## src/rtl/clken_ctrl.sv

```systemverilog
// Multi-channel clock-enable scheduler: per-channel shadow config, IDLE/RUN sequencing,
// registered single-cycle clken pulses, with busy and burst-done status.
module clken_ctrl #(
   parameter int NCH     = 4,
   parameter int CW      = 8,
   parameter int DIV_RST = 16
) (
   input  logic           clk,
   input  logic           rst,
   input  logic           cfg_wr,
   input  logic [2:0]     cfg_ch,
   input  logic [CW-1:0]  cfg_div,
   input  logic [CW-1:0]  cfg_cnt,
   input  logic           cfg_mode,
   input  logic [NCH-1:0] start,
   input  logic [NCH-1:0] stop,
   output logic [NCH-1:0] clken,
   output logic [NCH-1:0] busy,
   output logic [NCH-1:0] done
);

   typedef enum logic {IDLE, RUN} state_t;

   state_t        st_q   [NCH];
   state_t        st_d   [NCH];
   logic [CW-1:0] sh_div_q [NCH];
   logic [CW-1:0] sh_cnt_q [NCH];
   logic          sh_mode_q[NCH];
   logic [CW-1:0] div_q  [NCH];
   logic [CW-1:0] div_d  [NCH];
   logic [CW-1:0] ctr_q  [NCH];
   logic [CW-1:0] ctr_d  [NCH];
   logic [CW-1:0] left_q [NCH];
   logic [CW-1:0] left_d [NCH];
   logic          mode_q [NCH];
   logic          mode_d [NCH];
   logic [NCH-1:0] clken_q, clken_d;
   logic [NCH-1:0] done_q, done_d;
   logic [NCH-1:0] go;

   // Channel numbers >= NCH never match the loop index, so such writes fall on the floor.
   always_ff @(posedge clk or negedge rst) begin
      if (!rst) begin
         for (int i = 0; i < NCH; i++) begin
            sh_div_q[i]  <= CW'(DIV_RST);
            sh_cnt_q[i]  <= CW'(1);
            sh_mode_q[i] <= 1'b0;
         end
      end else if (cfg_wr) begin
         for (int i = 0; i < NCH; i++) begin
            if (cfg_ch == 3'(i)) begin
               sh_div_q[i]  <= cfg_div;
               sh_cnt_q[i]  <= cfg_cnt;
               sh_mode_q[i] <= cfg_mode;
            end
         end
      end
   end

   always_ff @(posedge clk or negedge rst) begin
      if (!rst) begin
         for (int i = 0; i < NCH; i++) begin
            st_q[i]   <= IDLE;
            div_q[i]  <= '0;
            ctr_q[i]  <= '0;
            left_q[i] <= '0;
            mode_q[i] <= 1'b0;
         end
         clken_q <= '0;
         done_q  <= '0;
      end else begin
         for (int i = 0; i < NCH; i++) begin
            st_q[i]   <= st_d[i];
            div_q[i]  <= div_d[i];
            ctr_q[i]  <= ctr_d[i];
            left_q[i] <= left_d[i];
            mode_q[i] <= mode_d[i];
         end
         clken_q <= clken_d;
         done_q  <= done_d;
      end
   end

   // A start is honoured unless stop is also present or it is a zero-length burst.
   always_comb begin
      for (int i = 0; i < NCH; i++) begin
         go[i] = start[i] && !stop[i] && !(sh_mode_q[i] && (sh_cnt_q[i] == '0));
      end
   end

   always_comb begin
      clken_d = '0;
      done_d  = '0;
      for (int i = 0; i < NCH; i++) begin
         st_d[i]   = st_q[i];
         div_d[i]  = div_q[i];
         ctr_d[i]  = ctr_q[i];
         left_d[i] = left_q[i];
         mode_d[i] = mode_q[i];
         if ((st_q[i] == RUN) && stop[i]) begin
            st_d[i] = IDLE;
         end else if (go[i]) begin
            st_d[i]   = RUN;
            div_d[i]  = sh_div_q[i];
            mode_d[i] = sh_mode_q[i];
            left_d[i] = sh_cnt_q[i];
            ctr_d[i]  = '0;
         end else if (st_q[i] == RUN) begin
            if (ctr_q[i] == div_q[i]) begin
               ctr_d[i]   = '0;
               clken_d[i] = 1'b1;
               if (mode_q[i]) begin
                  left_d[i] = left_q[i] - 1'b1;
                  if (left_q[i] == CW'(1)) begin
                     done_d[i] = 1'b1;
                     st_d[i]   = IDLE;
                  end
               end
            end else begin
               ctr_d[i] = ctr_q[i] + 1'b1;
            end
         end
      end
   end

   always_comb begin
      for (int i = 0; i < NCH; i++) begin
         busy[i] = (st_q[i] == RUN);
      end
   end

   assign clken = clken_q;
   assign done  = done_q;

endmodule

```

## config.mk

```make
export PLATFORM = ihp-sg13g2
export DESIGN_NAME = clken_ctrl
export DESIGN_NICKNAME = d
export VERILOG_FILES = /design/src/rtl/clken_ctrl.sv
export SDC_FILE = /design/constraint.sdc
export NUM_CORES = 1
export LEC_CHECK = 0
export ABC_CLOCK_PERIOD_IN_PS = 1800
export BUFFER_PORTS_ARGS = -buffer_cell sg13g2_buf_2
export CAP_MARGIN = 20
export CORE_UTILIZATION = 30
export CTS_CLUSTER_SIZE = 7
export DETAILED_ROUTE_END_ITERATION = 8
export SLEW_MARGIN = 10
export SYNTH_ARGS = -nofsm -noshare
export SYNTH_HDL_FRONTEND = slang
export SYNTH_SLANG_ARGS = --single-unit
```

## constraint.sdc

```tcl
create_clock -name clk -period 1.8 [get_ports clk]
set_input_delay 0.36 -clock clk [delete_from_list [all_inputs] [get_ports clk]]
set_output_delay 0.36 -clock clk [all_outputs]
set_load 0.005 [all_outputs]
```

==> results of run 1 <==
[Yosys cell counts]
cell,number
sg13g2_and4_1,4
sg13g2_buf_1,23
sg13g2_buf_4,10
sg13g2_nand4_1,28
sg13g2_or2_1,6
sg13g2_inv_1,30
sg13g2_and3_1,2
sg13g2_a21oi_1,32
sg13g2_a22oi_1,7
sg13g2_o21ai_1,65
sg13g2_nor2_1,30
sg13g2_or2_2,1
sg13g2_nor4_2,4
sg13g2_a21o_1,5
sg13g2_buf_8,6
sg13g2_nor4_1,22
sg13g2_buf_2,15
sg13g2_nand3_1,24
sg13g2_a21oi_2,1
sg13g2_and2_1,12
sg13g2_mux2_1,93
sg13g2_nand2_1,72
sg13g2_dfrbpq_1,180
sg13g2_xnor2_1,35
sg13g2_nand3b_1,14
sg13g2_nand2b_1,16
sg13g2_nor2b_1,18
sg13g2_or4_1,2
sg13g2_xor2_1,27
sg13g2_or3_1,7
sg13g2_nor3_2,2
sg13g2_nor3_1,24
sg13g2_nand2_2,2
[power by group through the flow]
stage	registers, W	clock network, W	logic, W
after global routing	0.00694	0.00414	0.00134
after floorplan	0.00673	0	0.00100
final	0.00686	0.00394	0.00121
after detailed placement	0.00691	0	0.00120
after global placement	0.00690	0	0.00118
after CTS	0.00687	0.00396	0.00122
[final cells by class]
type / instances / area, sq um
Clock buffer: 49 / 1500
Clock inverter: 12 / 65.3
Fill cell: 3272 / 34300
Inverter: 30 / 163
Multi-Input combinational cell: 555 / 6340
Sequential cell: 180 / 8820
Timing Repair Buffer: 120 / 978
[worst max-delay path: cells and delay by family (launching register included)]
family          cells  cell delay (ns)
compound gates      1             0.09
flops               1             0.22
buf+inv             1             0.24
simple gates        2             0.59
xor+xnor            2             0.25
[sequential cells by signal, summed over array words and instances (netlist names)]
name	count
busy	4
clken	4
sh_mode_q	4
ctr_q	32
left_q	32
sh_div_q	32
div_q	32
mode_q	4
sh_cnt_q	32
done	4
[worst paths after layout]
path | from | end | slack, ns | depth (start not counted)
worst min register to register | sh_div_q[20] | div_q[20] | 0.27 | 1
max in group asynchronous | rst | ctr_q[11] | 0.99 | 3
worst max-delay path | ctr_q[21] | left_q[20] | 0.28 | 6
min in group asynchronous | rst | left_q[26] | 0.36 | 2
worst min-delay path | cfg_cnt[0] | sh_cnt_q[0] | 0.18 | 2
worst max register to register | ctr_q[21] | left_q[20] | 0.28 | 6
[stage by stage]
| stage | utilization | instance area (sq um) | worst slack (ns) | hold slack [ns] | total power, W |
|---|---|---|---|---|---|
| 2_1_floorplan | - | 15900 | 0.541 | 0.257 | 0.00773 |
| 3_3_place_gp | 0.313 | 16300 | 0.356 | 0.267 | 0.00808 |
| 3_5_place_dp | 0.313 | 16300 | 0.317 | 0.266 | 0.00811 |
| 4_1_cts | 0.343 | 17900 | 0.301 | 0.162 | 0.0120 |
| 5_1_grt | 0.343 | 17900 | 0.153 | 0.170 | 0.0124 |
| 6_report | 0.343 | 17900 | 0.277 | 0.183 | 0.0120 |
[metal layers]
| layer | wire length (um) | vias to the layer above | track usage |
|---|---|---|---|
| Metal1 | - | 3242 | - |
| Metal2 | 14900 | 2866 | 0.128 |
| Metal5 | 0 | - | 0 |
| Metal3 | 12900 | 63 | 0.0885 |
| Metal4 | 303 | 0 | 0 |
[cell families (layout without fill, tap and decap cells)]
group,after synthesis,count (layout)
AO/OA/AOI/OAI,110,110
XOR/XNOR,62,62
buffers and inverters,84,211
flip-flops,180,180
multiplexers,93,93
AND/OR/NAND/NOR,290,290
==> results.md, run 1 <==
* Final nets at 967
* Number of buffers inserted during clock tree synthesis at 49
* Leading cell types by total area after synthesis: sg13g2_dfrbpq_1 55%, sg13g2_mux2_1 11%, sg13g2_o21ai_1 3.7%, sg13g2_nand2_1 3.3%, sg13g2_xnor2_1 3.2%
* Ratio of cells with drive above 1 in the final layout at 0.116
* Number of max-fanout violations in the final report at 1
* Area fraction in compound gates after synthesis at 0.0650
* Clock Root Buffer: sg13g2_buf_8
* Standard cell with the maximum stage delay on the critical path: sg13g2_nor4_1
* Cells after DPL at slightly below 900
* Required time at the endpoint of the critical path at a little over 2 ns
* Antenna violations before repair at 0
* Fraction of power consumed by sequential logic at 0.571
* Final GP Congestion at 0.462
* XOR/XNOR Fraction of Synth Area at 0.0565
* Max-Slew Margin vs Limit at 0.801
* Slowest stage delay, CP at approximately 0.44 ns
* Avg Inst Size Synth at about 20 sq um
* Largest family of logic cells by synthesized area: simple AND/OR/NAND/NOR gates
* Highest Clock Rate at between 600 and 700 MHz
* Final Instance Count excl. Fillers at approximately 950
* Number of antenna-violating nets in the routed design at 0
* Critical-path maximum fanout at 7
* Violation count after the first detailed-routing iteration at between 300 and 400
* Proportion of synthesized area in mux cells at 0.106
* Area growth syn-to-layout at 12.3%
* Average detailed-routed wire length per instance at between 20 and 30 um
* Number of cells produced by synthesis at slightly above 800
* Final critical-path share of the clock period at 0.846
* Total Wirelength at 28100 um
* Violations in the final reports: max-fanout violations
* Maximum level of the CTS H-tree at 5
* Clock Tree Buf Depth at 3
* Number of buffers inserted to repair setup after CTS at 0
* First-pass iteration count of the detailed router at 4
* Number of nets in the synthesized netlist at 850
* Resized cells post-CTS at 0
* Area enclosed by the die boundary at between 70000 and 80000 sq um
* Least-Margin Pin Slew at around 0.5 ns
* First-pass GRT wire length at about 44000 um
* Cell repeated most along the worst path: sg13g2_xor2_1
* Total global routing overflow at 0
* Count of different cell masters after synthesis at 33
* Cell breakdown of the critical path: xor2_1 > nor4_1 > buf_1 > nand4_1 > xor2_1 > o21ai_1
* Standard cell core area at ~52000 sq um
* Number of global-route vias before repair at roughly 6400
* Post-Route Setup TNS at 0 ns
* Share of power burned in the clock network at 0.328
* Unrepaired setup endpoints after global routing: no
* Yosys Warn Count at 1
* Starting density of the core at 0.305
* Min cycle time layout at 1.52 ns
* Switching Share at 0.190
* Sink Count at 180
* Post-synthesis share of cell area spent on and, or, nand and nor gates at 0.171
* Chip width at about 270 um
* Static Leak at between 2000 and 2500 nW
* CTS hold repair buffers at 0
* Vias per cell at approximately 6.5
* Mapped Area at 15900 sq um
* Vias after detailed routing at a little over 6000
* Buffers on Ports at 42
* Sort of element at the end of the critical path: register
* Kind of critical path: reg2reg
* Ant. Diodes at 0
* Post-detailed-route DRC marker count at 0
* Commonest non-fill, non-tap cells in the layout: 180 x sg13g2_dfrbpq_1, 93 x sg13g2_mux2_1, 72 x sg13g2_nand2_1
* Max capacitance violation total at 0
* Path category of the worst min-delay check: in2reg
* Final hold viol count at 0
* Yosys top cell by area: sg13g2_dfrbpq_1
* Critical Path AT at roughly 1.8 ns
* Power share of the combinational group at 0.101
* Peak ir drop on the vdd network at 5.04 mV
* Placed wire-length estimate after detailed placement at 20800 um
* Area share of the leading cell type in the synthesized netlist at 0.554
* Worst-skew pair later-pin latency at 0.37 ns
* Number of flip-flops and latches in the synthesized netlist at 180
* Largest net degree at the start of global routing at 17
* Floorplan row count at 60
* Max Transition Viols Final at 0
* Total net switching power at 0.00228 W
* Result of the run: finished with violations
* CTS tree: done
* Setup violations, final at 0
* Clock slew at reported path FFs at 0.03 ns
* Tapcell Cnt at 0
* Internal Dissipation at slightly below 0.01 W
* Vertical extent of the die at approximately 270 um
* Share of the yosys chip area belonging to registers at 0.554
* Final Skew at about 0.007 ns
* Number of ports placed on the die boundary at 43
* Worst setup SP type: register
* Cell area power density at between 600 and 700 nW/um^2
* Overall routing resource usage at 0.0531
* Most common library cell in the layout ignoring fill and taps: sg13g2_dfrbpq_1
(Power assumes the default switching activity.)
==> run 2, diff against run 1 <==
--- a/config.mk
+++ b/config.mk
@@ -5,7 +5,8 @@
 export SDC_FILE = /design/constraint.sdc
 export NUM_CORES = 1
 export LEC_CHECK = 0
-export ABC_CLOCK_PERIOD_IN_PS = 1800
+export ABC_AREA = 1
+export ABC_CLOCK_PERIOD_IN_PS = 1500
 export BUFFER_PORTS_ARGS = -buffer_cell sg13g2_buf_2
 export CAP_MARGIN = 20
 export CORE_UTILIZATION = 30
==> constraint.sdc (replaced) <==
create_clock -name clk -period 1.5 [get_ports clk]
set_input_delay 0.3 -clock clk [delete_from_list [all_inputs] [get_ports clk]]
set_output_delay 0.3 -clock clk [all_outputs]
set_load 0.005 [all_outputs]
==> results.md, run 2 <==
* Result of the run: finished with violations (unchanged)
* Violations in the final reports: max-fanout violations (unchanged)
* Starting density of the core at 0.305 (about the same)
* Max Transition Viols Final at 0 (unchanged)
* Min cycle time layout at 1.28 ns (was 1.52 ns)
* Total global routing overflow at 0 (unchanged)
* Floorplan row count at 61 (was 60)
* Kind of critical path: reg2reg (unchanged)
* Cell breakdown of the critical path: nor2b_2 > nand4_1 > nand2_2 > buf_1 > buf_1 > mux2_1 (was xor2_1 > nor4_1 > buf_1 > nand4_1 > xor2_1 > o21ai_1)
* Clock slew at reported path FFs at 0.03 ns (about the same)
* Ratio of cells with drive above 1 in the final layout at 0.115 (was 0.116)
* Reg2reg start: sh_cnt_q[8] (was ctr_q[21])
* Worst setup SP type: register (unchanged)
* Max-Slew Margin vs Limit at 0.892 (was 0.801)
* Power share of the combinational group at 0.138 (was 0.101)
* Top cell types by occurrence after synthesis: 291 x sg13g2_nand2_1, 180 x sg13g2_dfrbpq_1, 99 x sg13g2_o21ai_1 (was 180 x sg13g2_dfrbpq_1, 93 x sg13g2_mux2_1, 72 x sg13g2_nand2_1)
* Number of stages on the worst hold path at 2 (unchanged)
* Share of power burned in the clock network at 0.308 (was 0.328)
* Cell repeated most along the worst path: sg13g2_buf_1 (was sg13g2_xor2_1)
* Flip-flop cell with the highest count after synthesis: sg13g2_dfrbpq_1 (unchanged)
* Unrepaired setup endpoints after global routing: no (unchanged)
* Vias after detailed routing at 6928 (was 6171)
* Share of the yosys chip area belonging to registers at 0.536 (was 0.554)
* Number of global-route vias before repair at 7011 (was 6448)
* Violation count after the first detailed-routing iteration at 300 (was 302)
* Number of fill cells in the layout at 3459 (was 3272)
* Number of max-fanout violations in the final report at 1 (unchanged)
* Commonest non-fill, non-tap cells in the layout: 291 x sg13g2_nand2_1, 180 x sg13g2_dfrbpq_1, 99 x sg13g2_o21ai_1 (was 180 x sg13g2_dfrbpq_1, 93 x sg13g2_mux2_1, 72 x sg13g2_nand2_1)
* Number of nets in the synthesized netlist at 1045 (was 850)
* Number of buffers inserted during clock tree synthesis at 49 (unchanged)
* Max capacitance violation total at 0 (unchanged)
* Standard cell with the maximum stage delay on the critical path: sg13g2_dfrbpq_1 (was sg13g2_nor4_1)
* Required time at the endpoint of the critical path at 1.75 ns (was 2.04 ns)
* Final critical-path share of the clock period at 0.854 (was 0.846)
* Standard cell core area at 53900 sq um (was 52100 sq um)
* Most common library cell in the layout ignoring fill and taps: sg13g2_nand2_1 (was sg13g2_dfrbpq_1)
* Area growth syn-to-layout at 12.9% (was 12.3%)
* Setup violations, final at 0 (unchanged)
* Tapcell Cnt at 0 (unchanged)
* Largest delay share family, worst path: simple AND/OR/NAND/NOR gates (unchanged)
* Mapped Area at 16400 sq um (was 15900 sq um)
* Switching Share at 0.210 (was 0.190)
* Hold slack final at 0.160 ns (was 0.183 ns)
* Vias per cell at 5.94 (was 6.52)
* Hold Crit Start: cfg_cnt[0] (unchanged)
* Number of flip-flops and latches in the synthesized netlist at 180 (unchanged)
* Antenna violations before repair at 0 (unchanged)
* Resized cells post-CTS at 0 (unchanged)
* Most numerous cell in the Yosys netlist: sg13g2_nand2_1 (was sg13g2_dfrbpq_1)
* Area enclosed by the die boundary at 72400 sq um (was 70400 sq um)
* Leading cell types by total area after synthesis: sg13g2_dfrbpq_1 54%, sg13g2_nand2_1 13%, sg13g2_o21ai_1 5.5%, sg13g2_xnor2_1 4.8%, sg13g2_nand3_1 4.0% (was sg13g2_dfrbpq_1 55%, sg13g2_mux2_1 11%, sg13g2_o21ai_1 3.7%, sg13g2_nand2_1 3.3%, sg13g2_xnor2_1 3.2%)
* Final nets at 1188 (was 967)
* Number of buffer and inverter stages on the critical path at 2 (was 1)
* Slowest stage delay, CP at 0.20 ns (was 0.44 ns)
* Post-Route Setup TNS at 0 ns (unchanged)
* Sink Count at 180 (unchanged)
* Yosys top cell by area: sg13g2_dfrbpq_1 (unchanged)
* Final hold viol count at 0 (unchanged)
* Internal Dissipation at 0.0121 W (was 0.00973 W)
* Number of cells produced by synthesis at 1014 (was 819)
* Fraction of power consumed by sequential logic at 0.554 (was 0.571)
* Final Skew at 0.00504 ns (was 0.00682 ns)
* Post-detailed-route DRC marker count at 0 (unchanged)
* Cell area power density at 823 nW/um^2 (was 672 nW/um^2)
* Chip width at 269 um (was 265 um)
* Maximum level of the CTS H-tree at 5 (unchanged)
* Buffers on Ports at 42 (unchanged)
* CTS hold repair buffers at 0 (unchanged)
* Static Leak at 2310 nW (was 2250 nW)
* Register-to-register path setup slack at 0.22 ns (was 0.28 ns)
* CTS tree: done (unchanged)
* Worst Hold Endpoint: sh_cnt_q[24] (was sh_cnt_q[0])
* Register-to-Register Path Depth at 6 (unchanged)
* Number of ports placed on the die boundary at 43 (unchanged)
* Clock Root Buffer: sg13g2_buf_8 (unchanged)
* Final GP Congestion at 0.454 (was 0.462)
* Peak ir drop on the vdd network at 29.1 mV (was 5.04 mV)
* Number of buffers inserted to repair setup after CTS at 0 (unchanged)
* Yosys Warn Count at 1 (unchanged)
* Avg Inst Size Synth at 16.2 sq um (was 19.4 sq um)
* Area share of the leading cell type in the synthesized netlist at 0.536 (was 0.554)
* Crit Reg-Reg Endpoint: div_q[13] (was left_q[20])
* First-pass GRT wire length at 45000 um (was 43800 um)
* Highest Clock Rate at 781 MHz (was 657 MHz)
* Largest net degree at the start of global routing at 17 (unchanged)
* Number of antenna-violating nets in the routed design at 0 (unchanged)
* Average detailed-routed wire length per instance at 24.2 um (was 29.7 um)
* Overall routing resource usage at 0.0519 (was 0.0531)
* Clock Tree Buf Depth at 3 (unchanged)
* Count of different cell masters after synthesis at 27 (was 33)
* Placed wire-length estimate after detailed placement at 21500 um (was 20800 um)
* Sort of element at the end of the critical path: register (unchanged)
* Path category of the worst min-delay check: in2reg (unchanged)
* First-pass iteration count of the detailed router at 5 (was 4)
* Total net switching power at 0.00321 W (was 0.00228 W)
* Critical-path maximum fanout at 8 (was 7)
* Total Wirelength at 28200 um (was 28100 um)
* Ant. Diodes at 0 (unchanged)
* Vertical extent of the die at 269 um (was 265 um)
* Critical Path AT at 1.53 ns (was 1.76 ns)
* Least-Margin Pin Slew at 0.271 ns (was 0.500 ns)
* Worst-skew pair later-pin latency at 0.37 ns (about the same)
[run 2: changes by cell type in the layout (fill, tap and decap cells not counted), sizes merged, moves of 11 or more]
| cell | delta |
|---|---|
| nor3 | -12 |
| nand3 | +48 |
| nand3b | -14 |
| nand2 | +229 |
| nor2 | +29 |
| nor2b | +11 |
| mux2 | -65 |
| a21oi | -18 |
| buf | +19 |
| nor4 | -24 |
| xor2 | -12 |
| inv | +34 |
| xnor2 | +19 |
| o21ai | +34 |
[run 2: per-layer routing]
metal | global-route usage | share of wire | up-vias | routed length [um]
Metal1 | - | - | 3714 | -
Metal2 | 0.131 | 0.56 | 3113 | 15700
Metal3 | 0.0811 | 0.42 | 101 | 11900
Metal4 | 0.000474 | 0.021 | 0 | 601
Metal5 | 0 | 0 | - | 0
[run 2: cell families (layout without fill, tap and decap cells)]
logic type             after synthesis  after routing  synth area share
XOR/XNOR                            69             69            0.0609
AO/OA/AOI/OAI                      114            114            0.0629
buffers and inverters              111            264            0.0582
multiplexers                        28             28            0.0309
AND/OR/NAND/NOR                    512            512             0.251
flip-flops                         180            180             0.536
[run 2: power by group through the flow]
stage	combinational [W]	clock, W	sequential, W
3_5_place_dp	0.00209	0	0.00852
4_1_cts	0.00211	0.00476	0.00847
5_1_grt	0.00240	0.00499	0.00856
3_3_place_gp	0.00204	0	0.00851
6_report	0.00210	0.00471	0.00846
2_1_floorplan	0.00173	0	0.00831
[run 2: final cells by class]
class / count / area, sq um / area share
inverters: 64 / 368 / 0.0198
clock buffers: 49 / 1500 / 0.0810
multi-input cells: 723 / 6670 / 0.359
flip-flops and latches: 180 / 8820 / 0.475
repair buffers: 139 / 1140 / 0.0616
clock inverters: 12 / 65.3 / 0.00352
[run 2: worst max path at each step]
stage                             to  cells past startpoint  slack, ns   startpoint
after floorplan            div_q[18]                      7       0.44     start[1]
after global routing        div_q[8]                      6        0.1  sh_cnt_q[9]
after detailed placement  left_q[23]                      9       0.16      stop[1]
after CTS                  div_q[13]                      6       0.20  sh_cnt_q[9]
after global placement    left_q[19]                      9       0.22     start[1]
final                      div_q[13]                      6       0.22  sh_cnt_q[8]
[run 2: metrics by stage]
step / utilization / instances / cell area, sq um / total power (W) / setup WS (ns)
finish: 0.345 / 1167 / 18600 / 0.0153 / 0.219
CTS: 0.345 / 1167 / 18600 / 0.0153 / 0.199
floorplan: - / 1014 / 16400 / 0.0100 / 0.438
global placement: 0.315 / 1106 / 17000 / 0.0105 / 0.217
detailed placement: 0.315 / 1106 / 17000 / 0.0106 / 0.157
global route: 0.345 / 1167 / 18600 / 0.0159 / 0.0986
==> run 3, diff against run 2 <==
--- a/config.mk
+++ b/config.mk
@@ -12,6 +12,7 @@
 export CORE_UTILIZATION = 30
 export CTS_CLUSTER_SIZE = 7
 export DETAILED_ROUTE_END_ITERATION = 8
+export MAX_ROUTING_LAYER = Metal4
 export SLEW_MARGIN = 10
 export SYNTH_ARGS = -nofsm -noshare
 export SYNTH_HDL_FRONTEND = slang
==> results.md, run 3 (synthesized netlist as in run 2, its figures left out) <==
* Result of the run: finished with violations (unchanged)
* Violations in the final reports: max-fanout violations (unchanged)
* CTS tree: done (unchanged)
* Vertical extent of the die at 269 um (unchanged)
* Worst setup SP type: register (unchanged)
* Sink Count at 180 (unchanged)
* Required time at the endpoint of the critical path at 1.75 ns (about the same)
* Max-Slew Margin vs Limit at 0.884 (was 0.892)
* Wire length on Metal4 at 634 um (was 601 um)
* Total Wirelength at 28200 um (about the same)
* Crit Reg-Reg Endpoint: div_q[13] (unchanged)
* Least-Margin Pin Slew at 0.291 ns (was 0.271 ns)
* CTS hold repair buffers at 0 (unchanged)
* Final critical-path share of the clock period at 0.857 (was 0.854)
* Number of antenna-violating nets in the routed design at 0 (unchanged)
* Final critical-path setup slack at 0.215 ns (was 0.219 ns)
* Area growth syn-to-layout at 12.9% (unchanged)
* Average detailed-routed wire length per instance at 24.2 um (about the same)
* Tapcell Cnt at 0 (unchanged)
* Place WS at 0.157 ns (unchanged)
* Path category of the worst min-delay check: in2reg (unchanged)
* Overall routing resource usage at 0.0718 (was 0.0519)
* Number of buffers inserted to repair setup after CTS at 0 (unchanged)
* Number of buffers inserted during clock tree synthesis at 49 (unchanged)
* Violation count after the first detailed-routing iteration at 313 (was 300)
* Vias after detailed routing at 6921 (was 6928)
* Sort of element at the end of the critical path: register (unchanged)
* Uppermost routed layer: Metal4 (unchanged)
* Placed wire-length estimate after detailed placement at 21500 um (unchanged)
* Number of fill cells in the layout at 3459 (unchanged)
* Highest Clock Rate at 778 MHz (was 781 MHz)
* Final hold viol count at 0 (unchanged)
* Hold Crit Start: cfg_div[4] (was cfg_cnt[0])
* Ratio of cells with drive above 1 in the final layout at 0.115 (unchanged)
* Unrepaired setup endpoints after global routing: no (unchanged)
* Resized cells post-CTS at 0 (unchanged)
* DRT Metal2 WL at 15700 um (about the same)
* Number of global-route vias before repair at 7035 (was 7011)
* Critical-path maximum fanout at 8 (unchanged)
* Post-route cell area at 18600 sq um (unchanged)
* Ant. Diodes at 0 (unchanged)
* Worst Hold Endpoint: sh_div_q[4] (was sh_cnt_q[24])
* Final GP Congestion at 0.557 (was 0.454)
* Standard cell core area at 53900 sq um (unchanged)
* Final nets at 1188 (unchanged)
* Final Skew at 0.00440 ns (was 0.00504 ns)
* Cell area power density at 823 nW/um^2 (about the same)
* Maximum level of the CTS H-tree at 5 (unchanged)
* Chip width at 269 um (unchanged)
* Vias per cell at 5.93 (was 5.94)
* Register-to-Register Path Depth at 6 (unchanged)
* Antenna violations before repair at 0 (unchanged)
* Static Leak at 2310 nW (unchanged)
* Starting density of the core at 0.305 (unchanged)
* Post-detailed-route DRC marker count at 0 (unchanged)
* Reg2reg start: sh_cnt_q[8] (unchanged)
* Max capacitance violation total at 0 (unchanged)
* Total global routing overflow at 0 (unchanged)
* Post-Route Setup TNS at 0 ns (unchanged)
* Number of ports placed on the die boundary at 43 (unchanged)
* First-pass iteration count of the detailed router at 4 (was 5)
* Largest net degree at the start of global routing at 17 (unchanged)
* Setup violations, final at 0 (unchanged)
* Number of stages on the worst hold path at 2 (unchanged)
* Clock Root Buffer: sg13g2_buf_8 (unchanged)
* Register-to-register path setup slack at 0.21 ns (was 0.22 ns)
* Clock slew at reported path FFs at 0.03 ns (about the same)
* Buffers on Ports at 42 (unchanged)
* Placed cell areas at 17000 sq um (unchanged)
* Metal3 wire length at 11900 um (about the same)
* Critical Path AT at 1.53 ns (about the same)
* Area enclosed by the die boundary at 72400 sq um (unchanged)
* Worst-skew pair later-pin latency at 0.37 ns (about the same)
* Commonest non-fill, non-tap cells in the layout: 291 x sg13g2_nand2_1, 180 x sg13g2_dfrbpq_1, 99 x sg13g2_o21ai_1 (unchanged)
* Floorplan row count at 61 (unchanged)
* Min cycle time layout at 1.29 ns (was 1.28 ns)
* Most common library cell in the layout ignoring fill and taps: sg13g2_nand2_1 (unchanged)
* Clock Tree Buf Depth at 3 (unchanged)
* Kind of critical path: reg2reg (unchanged)
* Number of max-fanout violations in the final report at 1 (unchanged)
* First-pass GRT wire length at 45100 um (was 45000 um)
* Max Transition Viols Final at 0 (unchanged)
* Peak ir drop on the vdd network at 29.1 mV (about the same)
## run 3: cell counts in the layout (fill, tap and decap cells not counted)
No cell type changed its count.
## run 3: where the power goes
group	internal (W)	switching [W]	total (W)
combinational	0.000994	0.00111	0.00210
clock	0.00319	0.00153	0.00472
sequential	0.00789	0.000569	0.00846
## run 3: worst max-delay path, cell delays in order, from the launching register on
cell and delay (ns):
sg13g2_dfrbpq_1 0.20, sg13g2_nor2b_2 0.11, sg13g2_nand4_1 0.20, sg13g2_nand2_2 0.12, sg13g2_buf_1 0.13, sg13g2_buf_1 0.20
sg13g2_mux2_1 0.21
## run 3: layout make-up
| cell class | count | area, sq um | area share |
|---|---|---|---|
| Sequential cell | 180 | 8820 | 0.475 |
| Timing Repair Buffer | 139 | 1140 | 0.0616 |
| Clock inverter | 12 | 65.3 | 0.00352 |
| Clock buffer | 49 | 1500 | 0.0810 |
| Multi-Input combinational cell | 723 | 6670 | 0.359 |
| Inverter | 64 | 368 | 0.0198 |
## run 3: how the worst max path moves through the flow
stage | start | slack, ns | end
after floorplan | start[1] | 0.44 | div_q[18]
after global placement | start[1] | 0.22 | left_q[19]
after detailed placement | stop[1] | 0.16 | left_q[23]
after CTS | sh_cnt_q[9] | 0.20 | div_q[13]
after global routing | sh_cnt_q[9] | 0.09 | ctr_q[9]
final | sh_cnt_q[8] | 0.21 | div_q[13]
## run 3: metal layers
layer	up-vias	track usage
Metal2	3101	0.131
Metal1	3719	-
Metal4	0	0.000474
Metal5	-	-
Metal3	101	0.0813
## run 3: stage by stage
stage          std cells  hold WS, ns  utilization  power (W)
2_1_floorplan       1014        0.258            -     0.0100
3_3_place_gp        1106        0.267        0.315     0.0105
3_5_place_dp        1106        0.272        0.315     0.0106
4_1_cts             1167        0.134        0.345     0.0153
5_1_grt             1167        0.131        0.345     0.0160
6_report            1167        0.157        0.345     0.0153
